===== src/rtl/hex_scan_display_if.sv =====
// Bundle of the display driver's data/strobe inputs and its pin-level outputs.
// The master side (score/timer logic) drives digits and load; the slave side
// (the scan driver) drives the seg/dp/an pins and the frame pulse.
interface hex_scan_display_if #(
   parameter int NUM_DIGITS = 4
);
   logic [4*NUM_DIGITS-1:0] value;
   logic [NUM_DIGITS-1:0]   dp_in;
   logic [NUM_DIGITS-1:0]   digit_en;
   logic                    load;
   logic [6:0]              seg;
   logic                    dp;
   logic [NUM_DIGITS-1:0]   an;
   logic                    frame_done;

   modport master (
      output value, dp_in, digit_en, load,
      input  seg, dp, an, frame_done
   );

   modport slave (
      input  value, dp_in, digit_en, load,
      output seg, dp, an, frame_done
   );
endinterface


===== src/rtl/hex_scan_display.sv =====
// Time-multiplexed hex driver for a common-anode 7-segment display.
// One digit is lit per REFRESH_DIV clocks, round-robin from digit 0.
// New values are captured into a pending buffer on load and only become
// visible at the frame boundary, so a frame never shows a mix of old and new.
module hex_scan_display #(
   parameter int NUM_DIGITS    = 4,
   parameter int REFRESH_DIV   = 100000,
   parameter int BLANK_LEADING = 1
) (
   input  logic              clk,
   input  logic              rst,
   hex_scan_display_if.slave bus
);

   localparam int DIV_W = $clog2(REFRESH_DIV);
   localparam int IDX_W = (NUM_DIGITS > 1) ? $clog2(NUM_DIGITS) : 1;
   localparam logic [DIV_W-1:0] DIV_LAST = DIV_W'(REFRESH_DIV - 1);
   localparam logic [IDX_W-1:0] IDX_LAST = IDX_W'(NUM_DIGITS - 1);

   // Active-low segment pattern {g,f,e,d,c,b,a} for one hex nibble.
   function automatic logic [6:0] seg_decode(input logic [3:0] nib);
      case (nib)
         4'h0:    seg_decode = 7'h40;
         4'h1:    seg_decode = 7'h79;
         4'h2:    seg_decode = 7'h24;
         4'h3:    seg_decode = 7'h30;
         4'h4:    seg_decode = 7'h19;
         4'h5:    seg_decode = 7'h12;
         4'h6:    seg_decode = 7'h02;
         4'h7:    seg_decode = 7'h78;
         4'h8:    seg_decode = 7'h00;
         4'h9:    seg_decode = 7'h18;
         4'hA:    seg_decode = 7'h08;
         4'hB:    seg_decode = 7'h03;
         4'hC:    seg_decode = 7'h46;
         4'hD:    seg_decode = 7'h21;
         4'hE:    seg_decode = 7'h06;
         4'hF:    seg_decode = 7'h0E;
         default: seg_decode = 7'h7F;
      endcase
   endfunction

   logic [DIV_W-1:0]        div_cnt_r;
   logic [IDX_W-1:0]        digit_idx_r;
   logic [4*NUM_DIGITS-1:0] pending_val_r;
   logic [NUM_DIGITS-1:0]   pending_dp_r;
   logic                    pend_valid_r;
   logic [4*NUM_DIGITS-1:0] active_val_r;
   logic [NUM_DIGITS-1:0]   active_dp_r;
   logic [6:0]              seg_r;
   logic                    dp_r;
   logic [NUM_DIGITS-1:0]   an_r;
   logic                    frame_done_r;

   logic                    tick_s;
   logic                    wrap_s;
   logic [NUM_DIGITS-1:0]   sel_s;
   logic [3:0]              cur_nib_s;
   logic                    cur_dp_s;
   logic                    cur_en_s;
   logic                    cur_lz_s;
   logic                    blank_s;

   // Terminal count of the dwell counter, and the frame wrap on the last digit.
   always_comb begin
      tick_s = (div_cnt_r == DIV_LAST);
      wrap_s = tick_s && (digit_idx_r == IDX_LAST);
   end

   // Select the current digit's nibble/dp/enable and decide whether it is blanked.
   // Leading-zero detection walks from the top digit down, tracking whether
   // every nibble at or above the current position is zero.
   always_comb begin
      logic run_zero_v;
      run_zero_v = 1'b1;
      sel_s      = {NUM_DIGITS{1'b0}};
      cur_nib_s  = 4'h0;
      cur_dp_s   = 1'b0;
      cur_en_s   = 1'b0;
      cur_lz_s   = 1'b0;
      for (int i = NUM_DIGITS - 1; i >= 0; i--) begin
         run_zero_v = run_zero_v & (active_val_r[4*i +: 4] == 4'h0);
         sel_s[i]   = (digit_idx_r == IDX_W'(i));
         cur_nib_s  = cur_nib_s | (active_val_r[4*i +: 4] & {4{sel_s[i]}});
         cur_dp_s   = cur_dp_s | (active_dp_r[i] & sel_s[i]);
         cur_en_s   = cur_en_s | (bus.digit_en[i] & sel_s[i]);
         cur_lz_s   = cur_lz_s | (sel_s[i] & run_zero_v & ~active_dp_r[i] &
                                  (i > 0) & (BLANK_LEADING != 0));
      end
      blank_s = ~cur_en_s | cur_lz_s;
   end

   // Dwell counter and round-robin digit index.
   always_ff @(posedge clk or posedge rst) begin
      if (rst) begin
         div_cnt_r   <= {DIV_W{1'b0}};
         digit_idx_r <= {IDX_W{1'b0}};
      end else if (tick_s) begin
         div_cnt_r   <= {DIV_W{1'b0}};
         digit_idx_r <= wrap_s ? {IDX_W{1'b0}} : digit_idx_r + IDX_W'(1);
      end else begin
         div_cnt_r   <= div_cnt_r + DIV_W'(1);
      end
   end

   // Pending capture on load; pending moves to active only at the frame wrap.
   // A load on the wrap cycle lets the older pending commit and re-arms with the new one.
   always_ff @(posedge clk or posedge rst) begin
      if (rst) begin
         pending_val_r <= {(4*NUM_DIGITS){1'b0}};
         pending_dp_r  <= {NUM_DIGITS{1'b0}};
         pend_valid_r  <= 1'b0;
         active_val_r  <= {(4*NUM_DIGITS){1'b0}};
         active_dp_r   <= {NUM_DIGITS{1'b0}};
      end else begin
         if (wrap_s && pend_valid_r) begin
            active_val_r <= pending_val_r;
            active_dp_r  <= pending_dp_r;
         end
         if (bus.load) begin
            pending_val_r <= bus.value;
            pending_dp_r  <= bus.dp_in;
            pend_valid_r  <= 1'b1;
         end else if (wrap_s) begin
            pend_valid_r  <= 1'b0;
         end
      end
   end

   // Registered pin drivers, one cycle behind the digit index.
   always_ff @(posedge clk or posedge rst) begin
      if (rst) begin
         seg_r        <= 7'h7F;
         dp_r         <= 1'b1;
         an_r         <= {NUM_DIGITS{1'b1}};
         frame_done_r <= 1'b0;
      end else begin
         seg_r        <= blank_s ? 7'h7F : seg_decode(cur_nib_s);
         dp_r         <= blank_s | ~cur_dp_s;
         an_r         <= ~sel_s;
         frame_done_r <= wrap_s;
      end
   end

   assign bus.seg        = seg_r;
   assign bus.dp         = dp_r;
   assign bus.an         = an_r;
   assign bus.frame_done = frame_done_r;

endmodule

===== src/flat_wrapper.sv =====
// flat-port wrapper written by rule: the top's interface ports become plain ports
module hex_scan_display_flat 
#(
   parameter int NUM_DIGITS    = 4,
   parameter int REFRESH_DIV   = 100000,
   parameter int BLANK_LEADING = 1
)
  (clk, rst, bus_value, bus_dp_in, bus_digit_en, bus_load, bus_seg, bus_dp, bus_an, bus_frame_done);
  hex_scan_display_if #(.NUM_DIGITS(NUM_DIGITS)) bus_i ();
  input  logic clk;
  input  logic rst;
  input wire logic [$bits(bus_i.value)-1:0] bus_value;
  input wire logic [$bits(bus_i.dp_in)-1:0] bus_dp_in;
  input wire logic [$bits(bus_i.digit_en)-1:0] bus_digit_en;
  input wire logic [$bits(bus_i.load)-1:0] bus_load;
  output wire logic [$bits(bus_i.seg)-1:0] bus_seg;
  output wire logic [$bits(bus_i.dp)-1:0] bus_dp;
  output wire logic [$bits(bus_i.an)-1:0] bus_an;
  output wire logic [$bits(bus_i.frame_done)-1:0] bus_frame_done;
  assign bus_i.value = bus_value;
  assign bus_i.dp_in = bus_dp_in;
  assign bus_i.digit_en = bus_digit_en;
  assign bus_i.load = bus_load;
  assign bus_seg = bus_i.seg;
  assign bus_dp = bus_i.dp;
  assign bus_an = bus_i.an;
  assign bus_frame_done = bus_i.frame_done;
  hex_scan_display #(.NUM_DIGITS(NUM_DIGITS), .REFRESH_DIV(REFRESH_DIV), .BLANK_LEADING(BLANK_LEADING)) u_core (.clk(clk), .rst(rst), .bus(bus_i));
endmodule

===== config.mk =====
export PLATFORM = ihp-sg13g2
export DESIGN_NAME = hex_scan_display_flat
export DESIGN_NICKNAME = d
export VERILOG_FILES = /design/src/rtl/hex_scan_display_if.sv /design/src/rtl/hex_scan_display.sv /design/src/flat_wrapper.sv
export SDC_FILE = /design/constraint.sdc
export NUM_CORES = 1
export LEC_CHECK = 0
export ABC_CLOCK_PERIOD_IN_PS = 3800
export BUFFER_PORTS_ARGS = -buffer_cell sg13g2_buf_2
export CAP_MARGIN = 25
export CORE_ASPECT_RATIO = 0.6
export CORE_UTILIZATION = 55
export DETAILED_ROUTE_END_ITERATION = 10
export GPL_ROUTABILITY_DRIVEN = 0
export PLACE_DENSITY = 0.79
export SYNTH_ARGS = -nofsm -noshare
export SYNTH_HDL_FRONTEND = slang
export SYNTH_SLANG_ARGS = --single-unit

===== constraint.sdc =====
create_clock -name clk -period 3.8 [get_ports clk]
set_input_delay 0.57 -clock clk [delete_from_list [all_inputs] [get_ports clk]]
set_output_delay 0.57 -clock clk [all_outputs]
set_load 0.02 [all_outputs]

==> results of run 1 <==
[state kept, by name (all words and copies together) (netlist names)]
| name | flops |
|---|---|
| u_core.pend_valid_r | 1 |
| u_core.bus.an | 4 |
| u_core.div_cnt_r | 17 |
| u_core.pending_dp_r | 4 |
| u_core.digit_idx_r | 2 |
| u_core.bus.frame_done | 1 |
| u_core.active_val_r | 16 |
| u_core.bus.seg | 7 |
| u_core.bus.dp | 1 |
| u_core.active_dp_r | 4 |
| u_core.pending_val_r | 16 |
[layout make-up]
class / count / area, µm² / area share (%)
clock buffer: 17 / 391.9 / 5.884
clock inverter: 7 / 38.10 / 0.5721
inverter: 25 / 136.1 / 2.043
multi-input combinational: 147 / 1998 / 29.99
sequential: 73 / 3576 / 53.69
timing repair buffer: 62 / 520.7 / 7.818
[per-layer routing]
metal,share of wire (%),wire length (µm)
Metal2,48,4156
Metal5,0,0
Metal3,51,4368
Metal4,0.80,69
[metrics by stage]
| stage | hold slack (ns) | instance area (µm²) | total power [mW] |
|---|---|---|---|
| 2_1_floorplan | 0.2590 | 5848 | 1.095 |
| 3_3_place_gp | 0.2683 | 6231 | 1.114 |
| 3_5_place_dp | 0.2765 | 6231 | 1.115 |
| 4_1_cts | 0.2805 | 6661 | 1.638 |
| 5_1_grt | 0.3024 | 6661 | 1.673 |
| 6_report | 0.2799 | 6661 | 1.627 |
[placed cells by master, fill, tap and decap left out]
master / Yosys / final
a21oi_1: 2 / 2
a221oi_1: 5 / 5
a22oi_1: 2 / 2
and2_1: 7 / 7
and3_1: 1 / 1
and3_2: 1 / 1
and4_1: 3 / 3
buf_1: 6 / 23
buf_2: 1 / 39
buf_4: 1 / 1
buf_8: 3 / 16
dfrbpq_1: 73 / 73
inv_1: 25 / 32
mux2_1: 44 / 44
mux4_1: 5 / 5
nand2_1: 11 / 11
nand2b_1: 3 / 3
nand3_1: 5 / 5
nand4_1: 2 / 2
nor2_1: 15 / 15
nor2b_1: 7 / 7
nor3_1: 6 / 6
nor4_1: 6 / 6
o21ai_1: 4 / 4
xnor2_1: 15 / 15
xor2_1: 3 / 3
[worst min path at each step]
stage	from	to	slack, ns	cells after the start
final	u_core.div_cnt_r[3]	u_core.div_cnt_r[3]	0.28	1
after global routing	u_core.div_cnt_r[3]	u_core.div_cnt_r[3]	0.30	1
after CTS	u_core.div_cnt_r[3]	u_core.div_cnt_r[3]	0.28	1
after detailed placement	u_core.div_cnt_r[3]	u_core.div_cnt_r[3]	0.28	1
after global placement	u_core.div_cnt_r[3]	u_core.div_cnt_r[3]	0.27	1
after floorplan	u_core.div_cnt_r[3]	u_core.div_cnt_r[3]	0.26	1
[cells by family (layout without fill, tap and decap cells)]
logic type / Yosys count / in the layout / share of synthesized area [%]
compound gates: 13 / 13 / 2.543
simple gates: 67 / 67 / 10.24
mux: 49 / 49 / 16.91
xor+xnor: 18 / 18 / 4.468
buf+inv: 36 / 111 / 4.685
flops: 73 / 73 / 61.15
[critical path: cells and delay by family, from the launching register on]
family	cells	cell delay [ns]
buffers and inverters	1	0.25
and+or+nand+nor	4	0.78
muxes	1	0.22
DFF	1	0.23
[where the power goes]
part	switching (mW)	internal [mW]
Combinational	0.0213	0.0243
Sequential	0.00780	1.05
Clock	0.200	0.323
==> flow_summary_export.csv, run 1 <==
group,metric,value,unit
outcome,run_status,"complete, but fails checks",
outcome,violations,"fanout limit",
layout,layoutNonFillerInstCount,331,
layout,fill_cells,477,
sta,final-hold-violation-count,0,
critical_path,r2r_end,"u_core.active_dp_r[3]",
critical_path,crit_type,"flop to flop",
logic_synthesis,ys_seq_area_share,61.15,%
detailed_routing,drt-total-wl,8594,µm
clock_network,cts_hold_buf,0,
clock_network,cts_buffer_depth,2,
critical_path,endpoint,"u_core.active_dp_r[3]",
critical_path,slowest_delay,0.25,ns
detailed_routing,dr.pass1.iters,4,
detailed_routing,ant_nets,0,
critical_path,cp-end-kind,"flop",
placement,dp_hpwl,6440,µm
layout,layout-drive-gt1-share,17.22,%
critical_path,start_kind,"flop",
floorplanning,start_util,58.39,%
detailed_routing,vias,1993,
hold_path,min_path_type,"flop to flop",
sta,relSlewSlack,84.57,%
global_routing,grt_overflow,0,
sta,rsz0062_at_grt,"no",
global_routing,grtUsagemetal4,0,%
clock_network,cts_buffers,17,
run,maxCapViolCount,0,
global_routing,top_usage_layer,"Metal2",
floorplanning,die_y,114.9,µm
logic_synthesis,synth_most_common_cell,"dfrbpq_1",
critical_path,startpoint,"u_core.div_cnt_r[0]",
sta,drv_slew,0,
layout,nets,353,
layout,antenna_cells,0,
power_and_ir_drop,p_leak,248.8,nW
sta,layout_setup_ws,2.213,ns
clock_network,cts_tree,"done",
floorplanning,coreArea,10020,µm²
sta,fanout_violations,1,
floorplanning,num_rows,20,
power_and_ir_drop,powerDensity,244.3,nW/µm²
sta,min_period_over_period,41.76,%
global_routing,antenna_found_initial,0,
sta,setup_tns,0,ns
floorplanning,die_x,168.1,µm
logic_synthesis,synth_seq_cells,73,
sta,layout_min_cycle_time,1.587,ns
critical_path,ff2ff_setup_slack,2.21,ns
sta,finalClockSkew,0.004400,ns
logic_synthesis,synth.area.top_cells,"dfrbpq_1 (61%), mux2_1 (14%), xnor2_1 (3.7%)",
critical_path,cp_cell_sequence,"and4_1 -> and2_1 -> and4_1 -> and3_2 -> buf_1 -> mux2_1",
logic_synthesis,syn_area_per_cell,22.84,µm²
logic_synthesis,synth_area_leader_cell,"dfrbpq_1",
global_routing,grt_max_degree,17,
detailed_routing,wl_per_cell,25.96,µm
layout,fin_util,66.50,%
sta,worstMarginPinSlew,0.3869,ns
global_routing,track_usage,6.645,%
floorplanning,dieArea,19310,µm²
detailed_routing,drcViolationCount,0,
logic_synthesis,synthTopCellsByCount,"dfrbpq_1 (73), mux2_1 (44), inv_1 (25), nor2_1 (15), xnor2_1 (15)",
critical_path,critical_path.most_common_cell,"and4_1",
global_routing,grt_pass1_wl,13920,µm
critical_path,r2r_cells,6,
logic_synthesis,synth_cell_types,26,
sta,finalSetupViolations,0,
logic_synthesis,synth_area,5848,µm²
critical_path,required,4.02,ns
placement,pre_cts_slack,1.989,ns
global_routing,use_metal2,15.48,%
clock_network,cts_num_sinks,73,
critical_path,cp_slowest_cell,"buf_1",
power_and_ir_drop,vdd_drop_max,0.001758,V
global_routing,grt_pass1_vias,2238,
logic_synthesis,ys.flop_type,"dfrbpq_1",
clock_network,cts_setup_buffers,0,
clock_network,htreeDepth,4,
floorplanning,tap-cell-count,0,
placement,placed_cells,307,
detailed_routing,drtIter0Drc,80,
critical_path,r2r_start,"u_core.div_cnt_r[0]",
detailed_routing,post_drt_via_cell_ratio,6.021,
placement,io_buffers,39,
logic_synthesis,syn_nets,283,
floorplanning,io_pins,40,
clock_network,clock_latency,0.34,ns
clock_network,path_clk_slew,0.03,ns
clock_network,cts_resized,0,
critical_path,worstPathArrival,1.80,ns
sta,fmax,630.1,MHz
clock_network,cts_root_buf,"buf_4",
global_routing,grtUsagemetal3,11.61,%
layout,area_delta_synth_final,13.90,%
critical_path,crit_fanout,8,
logic_synthesis,netlist.area_leader.share,61.15,%
logic_synthesis,ys_warn_count,1,
logic_synthesis,synthCells,256,
(Power assumes the default switching activity.)
==> run 2, diff against run 1 <==
ABC_CLOCK_PERIOD_IN_PS = 1400   (was 3800)
CORE_UTILIZATION = 52   (was 55)
PLACE_DENSITY = 0.78   (was 0.79)
clock period = 1.4 ns   (was 3.8 ns; I/O delays follow)
==> run 2 against run 1 <==
The run still ends with fanout limit unresolved. Setup slack got worse by 2.1 ns. Non-clock buffer count rose by 14. Count of clock-buffer cells in the layout did not move. Flip-flop and latch count did not move. Register-to-register slack got worse by 2.1 ns. Utilization fell by 3.6 points. Critical path type unchanged. Highest routed layer unchanged.
==> flow_summary_export.csv, run 2 (same netlist as run 1, synthesis figures left out) <==
group,metric,value,unit
critical_path,startpoint,"u_core.digit_idx_r[1]",
power_and_ir_drop,swShare,14.13,%
sta,finalClockSkew,0.003077,ns
power_and_ir_drop,vdd_drop_max,0.005271,V
critical_path,cp_slowest_cell,"dfrbpq_1",
power_and_ir_drop,powerDensity,649.2,nW/µm²
layout,final_cell_area,6808,µm²
clock_network,cts_buffers,17,
layout,largest_register_ffs,17,
critical_path,cp-end-kind,"flop",
critical_path,ff2ff_setup_slack,0.11,ns
sta,worstMarginPinSlew,0.2480,ns
sta,finalSetupViolations,0,
layout,seq_area,3576,µm²
layout,nets,367,
critical_path,crit_fanout,8,
power_and_ir_drop,p_leak,296.5,nW
critical_path,required,1.59,ns
layout,mostFrequentLayoutCells,"dfrbpq_1 (73), mux2_1 (44), buf_2 (43)",
power_and_ir_drop,seqPwrFrac,65.0,%
detailed_routing,dr.pass1.iters,4,
layout,fill_cells,517,
detailed_routing,drt-total-wl,8330,µm
global_routing,antenna_found_initial,0,
layout,fin_util,62.91,%
floorplanning,tap-cell-count,0,
layout,multiInputGateArea,2001,µm²
floorplanning,die_x,171.9,µm
floorplanning,num_rows,21,
floorplanning,io_pins,40,
clock_network,clock_latency,0.33,ns
clock_network,cts_tree,"done",
power_and_ir_drop,p_int,3.795,mW
critical_path,cp_cell_sequence,"buf_2 -> mux4_1 -> buf_1 -> o21ai_1 -> a21oi_1 -> nor3_1",
layout,antenna_cells,0,
power_and_ir_drop,p_clk_share,32.1,%
layout,layout-drive-gt1-share,18.84,%
global_routing,track_usage,6.087,%
critical_path,worstPathArrival,1.48,ns
critical_path,endpoint,"u_core.bus.seg[5]",
placement,pre_cts_slack,0.07293,ns
global_routing,grt_max_degree,17,
layout,layoutNonFillerInstCount,345,
placement,io_buffers,39,
floorplanning,dieArea,20140,µm²
sta,layout_setup_ws,0.1098,ns
sta,drv_slew,0,
sta,setup_tns,0,ns
sta,timing.hold.ws,0.06679,ns
placement,placed_cells,317,
detailed_routing,wl_per_cell,24.14,µm
outcome,violations,"fanout limit",
clock_network,cts_num_sinks,73,
sta,min_period_over_period,92.16,%
detailed_routing,ant_nets,0,
floorplanning,coreArea,10820,µm²
sta,fanout_violations,1,
clock_network,path_clk_slew,0.03,ns
floorplanning,die_y,117.1,µm
clock_network,cts_root_buf,"buf_4",
sta,layout_min_cycle_time,1.290,ns
detailed_routing,vias,1991,
global_routing,grt_pass1_wl,13490,µm
critical_path,r2r_start,"u_core.digit_idx_r[1]",
power_and_ir_drop,pwr-share-comb,2.8,%
critical_path,r2r_cells,6,
layout,top_register,"u_core.div_cnt_r",
critical_path,start_kind,"flop",
layout,area_delta_synth_final,16.41,%
outcome,run_status,"complete, but fails checks",
power_and_ir_drop,switching_power,0.6243,mW
sta,final-hold-violation-count,0,
hold_path,min_path_type,"input port to flop",
detailed_routing,drcViolationCount,0,
clock_network,htreeDepth,4,
sta,rsz0062_at_grt,"no",
detailed_routing,post_drt_via_cell_ratio,5.771,
floorplanning,start_util,54.04,%
global_routing,grt_pass1_vias,2250,
critical_path,crit_type,"flop to flop",
sta,fmax,775.1,MHz
layout,layout_commonest_cell,"dfrbpq_1",
clock_network,cts_buffer_depth,2,
power_and_ir_drop,p_total,4.419,mW
layout,top_regs,"u_core.div_cnt_r (17), u_core.active_val_r (16), u_core.pending_val_r (16)",
detailed_routing,drtIter0Drc,98,
critical_path,slowest_delay,0.28,ns
critical_path,r2r_end,"u_core.bus.seg[5]",
placement,dp_hpwl,6333,µm
placement,place_area,6343,µm²
run,maxCapViolCount,0,
global_routing,grt_overflow,0,
sta,relSlewSlack,90.11,%
run 2: cell count changes in the layout (fill, tap and decap cells not counted), sizes merged:
cell / change
buf: +14
run 2: worst min-delay path by stage:
| stage | slack [ns] | start | cells after the start | end |
|---|---|---|---|---|
| after CTS | 0.05 | bus_value[12] | 2 | u_core.pending_val_r[12] |
| after global routing | 0.04 | bus_value[15] | 2 | u_core.pending_val_r[15] |
| after global placement | 0.28 | u_core.div_cnt_r[3] | 1 | u_core.div_cnt_r[3] |
| after detailed placement | 0.28 | u_core.div_cnt_r[3] | 1 | u_core.div_cnt_r[3] |
| final | 0.07 | bus_value[12] | 2 | u_core.pending_val_r[12] |
| after floorplan | 0.26 | u_core.div_cnt_r[3] | 1 | u_core.div_cnt_r[3] |
run 2: power groups by stage:
stage	Clock (mW)	Sequential (mW)	Combinational, mW
2_1_floorplan	0	2.89	0.0751
3_3_place_gp	0	2.90	0.125
3_5_place_dp	0	2.90	0.126
4_1_cts	1.45	2.88	0.127
5_1_grt	1.55	2.88	0.139
6_report	1.42	2.87	0.126
run 2: cell type report:
type | count | share of cell area (%)
flip-flops and latches | 73 | 52.53
clock inverters | 7 | 0.5597
clock buffers | 17 | 5.757
repair buffers | 76 | 9.728
multi-input cells | 147 | 29.40
inverters | 25 | 2.026
run 2: per-layer routing:
layer | GRT usage [%] | wire length [µm]
Metal5 | 0 | 0
Metal4 | 0 | 10
Metal3 | 11.73 | 4446
Metal2 | 12.61 | 3872
run 2: timing repair:
item                                    CTS  global route
gates resized for setup                   0             2
hold buffers                              0             0
endpoints found under the setup margin    0            21
setup buffers                             0             4
run 2: worst max-delay path, delay by kind of cell (launching register included):
family	cells	cell delay, ns
AOI/OAI and AO/OA	2	0.20
buffers and inverters	2	0.32
DFF	1	0.28
muxes	1	0.26
and+or+nand+nor	1	0.09
==> run 3, diff against run 2 <==
MAX_ROUTING_LAYER = Metal4   (was default)
REMOVE_ABC_BUFFERS = 1   (was default)
==> run 3 against run 2 <==
The flow still finishes with violations (fanout limit). Fmax hardly changed. Register-to-register slack hardly changed. Flip-flop and latch count stayed put. Non-clock buffer count is 5 higher. Design area is 1.2% higher. Clock power hardly changed. Utilization is 0.77 points higher. Die area stayed put. Global-route usage is 2.8 points higher. Count of clock-buffer cells in the layout stayed put. Critical path type unchanged. Largest cell class unchanged. Largest power group unchanged. Highest routed layer unchanged.
==> flow_summary_export.csv, run 3 (same netlist as run 1, synthesis figures left out) <==
group,metric,value,unit
global_routing,grt_pass1_vias,2325,
clock_network,cts_buffer_depth,2,
power_and_ir_drop,switching_power,0.6215,mW
critical_path,r2r_cells,6,
floorplanning,die_x,171.9,µm
hold_path,hold_start,"bus_value[1]",
hold_path,min_path_type,"input port to flop",
clock_network,cts_num_sinks,73,
sta,layout_min_cycle_time,1.291,ns
layout,layout-drive-gt1-share,19.14,%
layout,nets,372,
clock_network,cts_buffers,17,
layout,area_delta_synth_final,17.84,%
global_routing,track_usage,8.892,%
power_and_ir_drop,swShare,14.06,%
critical_path,crit_fanout,7,
critical_path,required,1.60,ns
power_and_ir_drop,seqPwrFrac,65.0,%
global_routing,antenna_found_initial,0,
layout,antenna_cells,0,
placement,io_buffers,39,
critical_path,crit_type,"flop to flop",
detailed_routing,vias,2057,
power_and_ir_drop,p_clk_share,32.0,%
placement,place_area,6418,µm²
floorplanning,dieArea,20140,µm²
critical_path,slowest_delay,0.32,ns
power_and_ir_drop,p_total,4.422,mW
critical_path,cp-end-kind,"flop",
critical_path,start_kind,"flop",
layout,layout_commonest_cell,"dfrbpq_1",
floorplanning,start_util,54.04,%
clock_network,cts_tree,"done",
clock_network,cts_root_buf,"buf_4",
sta,finalClockSkew,0.004606,ns
critical_path,r2r_start,"u_core.digit_idx_r[1]",
global_routing,grt_pass1_wl,14390,µm
outcome,violations,"fanout limit",
global_routing,grt_max_degree,17,
critical_path,crit_buf_inv,2,
layout,top_regs,"u_core.div_cnt_r (17), u_core.active_val_r (16), u_core.pending_val_r (16)",
critical_path,worstPathArrival,1.49,ns
critical_path,cp_cell_sequence,"buf_1 -> mux4_1 -> inv_1 -> nor2_1 -> a221oi_1 -> nor2b_1",
power_and_ir_drop,p_leak,294.8,nW
power_and_ir_drop,powerDensity,641.6,nW/µm²
clock_network,clock_latency,0.33,ns
sta,layout_setup_ws,0.1091,ns
detailed_routing,post_drt_via_cell_ratio,5.877,
detailed_routing,dr.pass1.iters,4,
hold_path,min_path_cells,2,
placement,dp_hpwl,6654,µm
detailed_routing,drtIter0Drc,155,
sta,drv_slew,0,
clock_network,path_clk_slew,0.03,ns
sta,worstMarginPinSlew,0.2383,ns
sta,rsz0062_at_grt,"no",
sta,fanout_violations,1,
global_routing,grt_overflow,0,
placement,pre_cts_slack,0.09720,ns
clock_network,htreeDepth,4,
placement,placed_cells,321,
floorplanning,num_rows,21,
detailed_routing,ant_nets,0,
sta,timing.hold.ws,0.06414,ns
critical_path,cp_top_family,"flip-flops",
detailed_routing,drt-total-wl,8684,µm
floorplanning,coreArea,10820,µm²
detailed_routing,drcViolationCount,0,
sta,relSlewSlack,90.50,%
critical_path,startpoint,"u_core.digit_idx_r[1]",
layout,largest_register_ffs,17,
layout,final_cell_area,6891,µm²
outcome,run_status,"complete, but fails checks",
critical_path,cp.depth,6,
floorplanning,io_pins,40,
power_and_ir_drop,p_int,3.800,mW
floorplanning,tap-cell-count,0,
layout,layoutNonFillerInstCount,350,
sta,finalSetupViolations,0,
layout,mostFrequentLayoutCells,"dfrbpq_1 (73), mux2_1 (44), buf_2 (42)",
sta,min_period_over_period,92.21,%
layout,top_register,"u_core.div_cnt_r",
power_and_ir_drop,pwr-share-comb,3.0,%
critical_path,cp_slowest_cell,"dfrbpq_1",
sta,final-hold-violation-count,0,
floorplanning,die_y,117.1,µm
sta,fmax,774.7,MHz
detailed_routing,wl_per_cell,24.81,µm
run,maxCapViolCount,0,
power_and_ir_drop,vdd_drop_max,0.005683,V
run 3: cell count changes in the layout (fill, tap and decap cells not counted), sizes merged:
cell,previous run,this run
buf,93,98
run 3: through the flow:
stage / utilization [%] / setup TNS (ns)
after global placement: 59.31 / 0
final: 63.68 / 0
after detailed placement: 59.31 / 0
after CTS: 63.28 / 0
after floorplan: - / -21.44
after global routing: 63.68 / 0
run 3: cell type report:
class / instances / area [µm²]
inverter: 25 / 136.1
clock inverter: 7 / 38.10
timing repair buffer: 81 / 751.2
fill: 498 / 3930
multi-input combinational: 147 / 1998
sequential: 73 / 3576
clock buffer: 17 / 391.9
run 3: worst reg2reg max path, stage delays in order, from the launching register on:
cell      delay, ns
dfrbpq_1       0.32
buf_1          0.14
mux4_1         0.25
inv_1          0.10
nor2_1         0.07
a221oi_1       0.14
nor2b_1        0.13
run 3: routing by layer:
metal | part of all wire [%] | GRT usage, % | wire length (µm)
Metal3 | 51 | 11.96 | 4452
Metal2 | 48 | 13.90 | 4141
Metal5 | 0 | - | 0
Metal4 | 1.0 | 0 | 91
run 3: power by group through the flow:
stage               registers, mW  clock network (mW)  logic [mW]
floorplan                    2.90                   0      0.0691
global route                 2.88                1.54       0.147
global placement             2.90                   0       0.131
CTS                          2.88                1.45       0.134
detailed placement           2.90                   0       0.134
finish                       2.87                1.41       0.133
run 3: what timing repair did:
action | CTS | global route
hold buffers | 0 | 0
setup buffers | 0 | 5
endpoints found under the setup margin | 0 | 10
gates resized for setup | 0 | 0
run 3: worst paths after layout:
path / end / slack, ns
setup reg to reg: u_core.bus.seg[6] / 0.11
hold reg to reg: u_core.bus.an[0] / 0.26
max in group asynchronous: u_core.active_val_r[7] / 0.78
hold / removal: u_core.pending_val_r[1] / 0.06
setup / recovery: u_core.bus.seg[6] / 0.11
min in group asynchronous: u_core.pending_dp_r[0] / 0.27
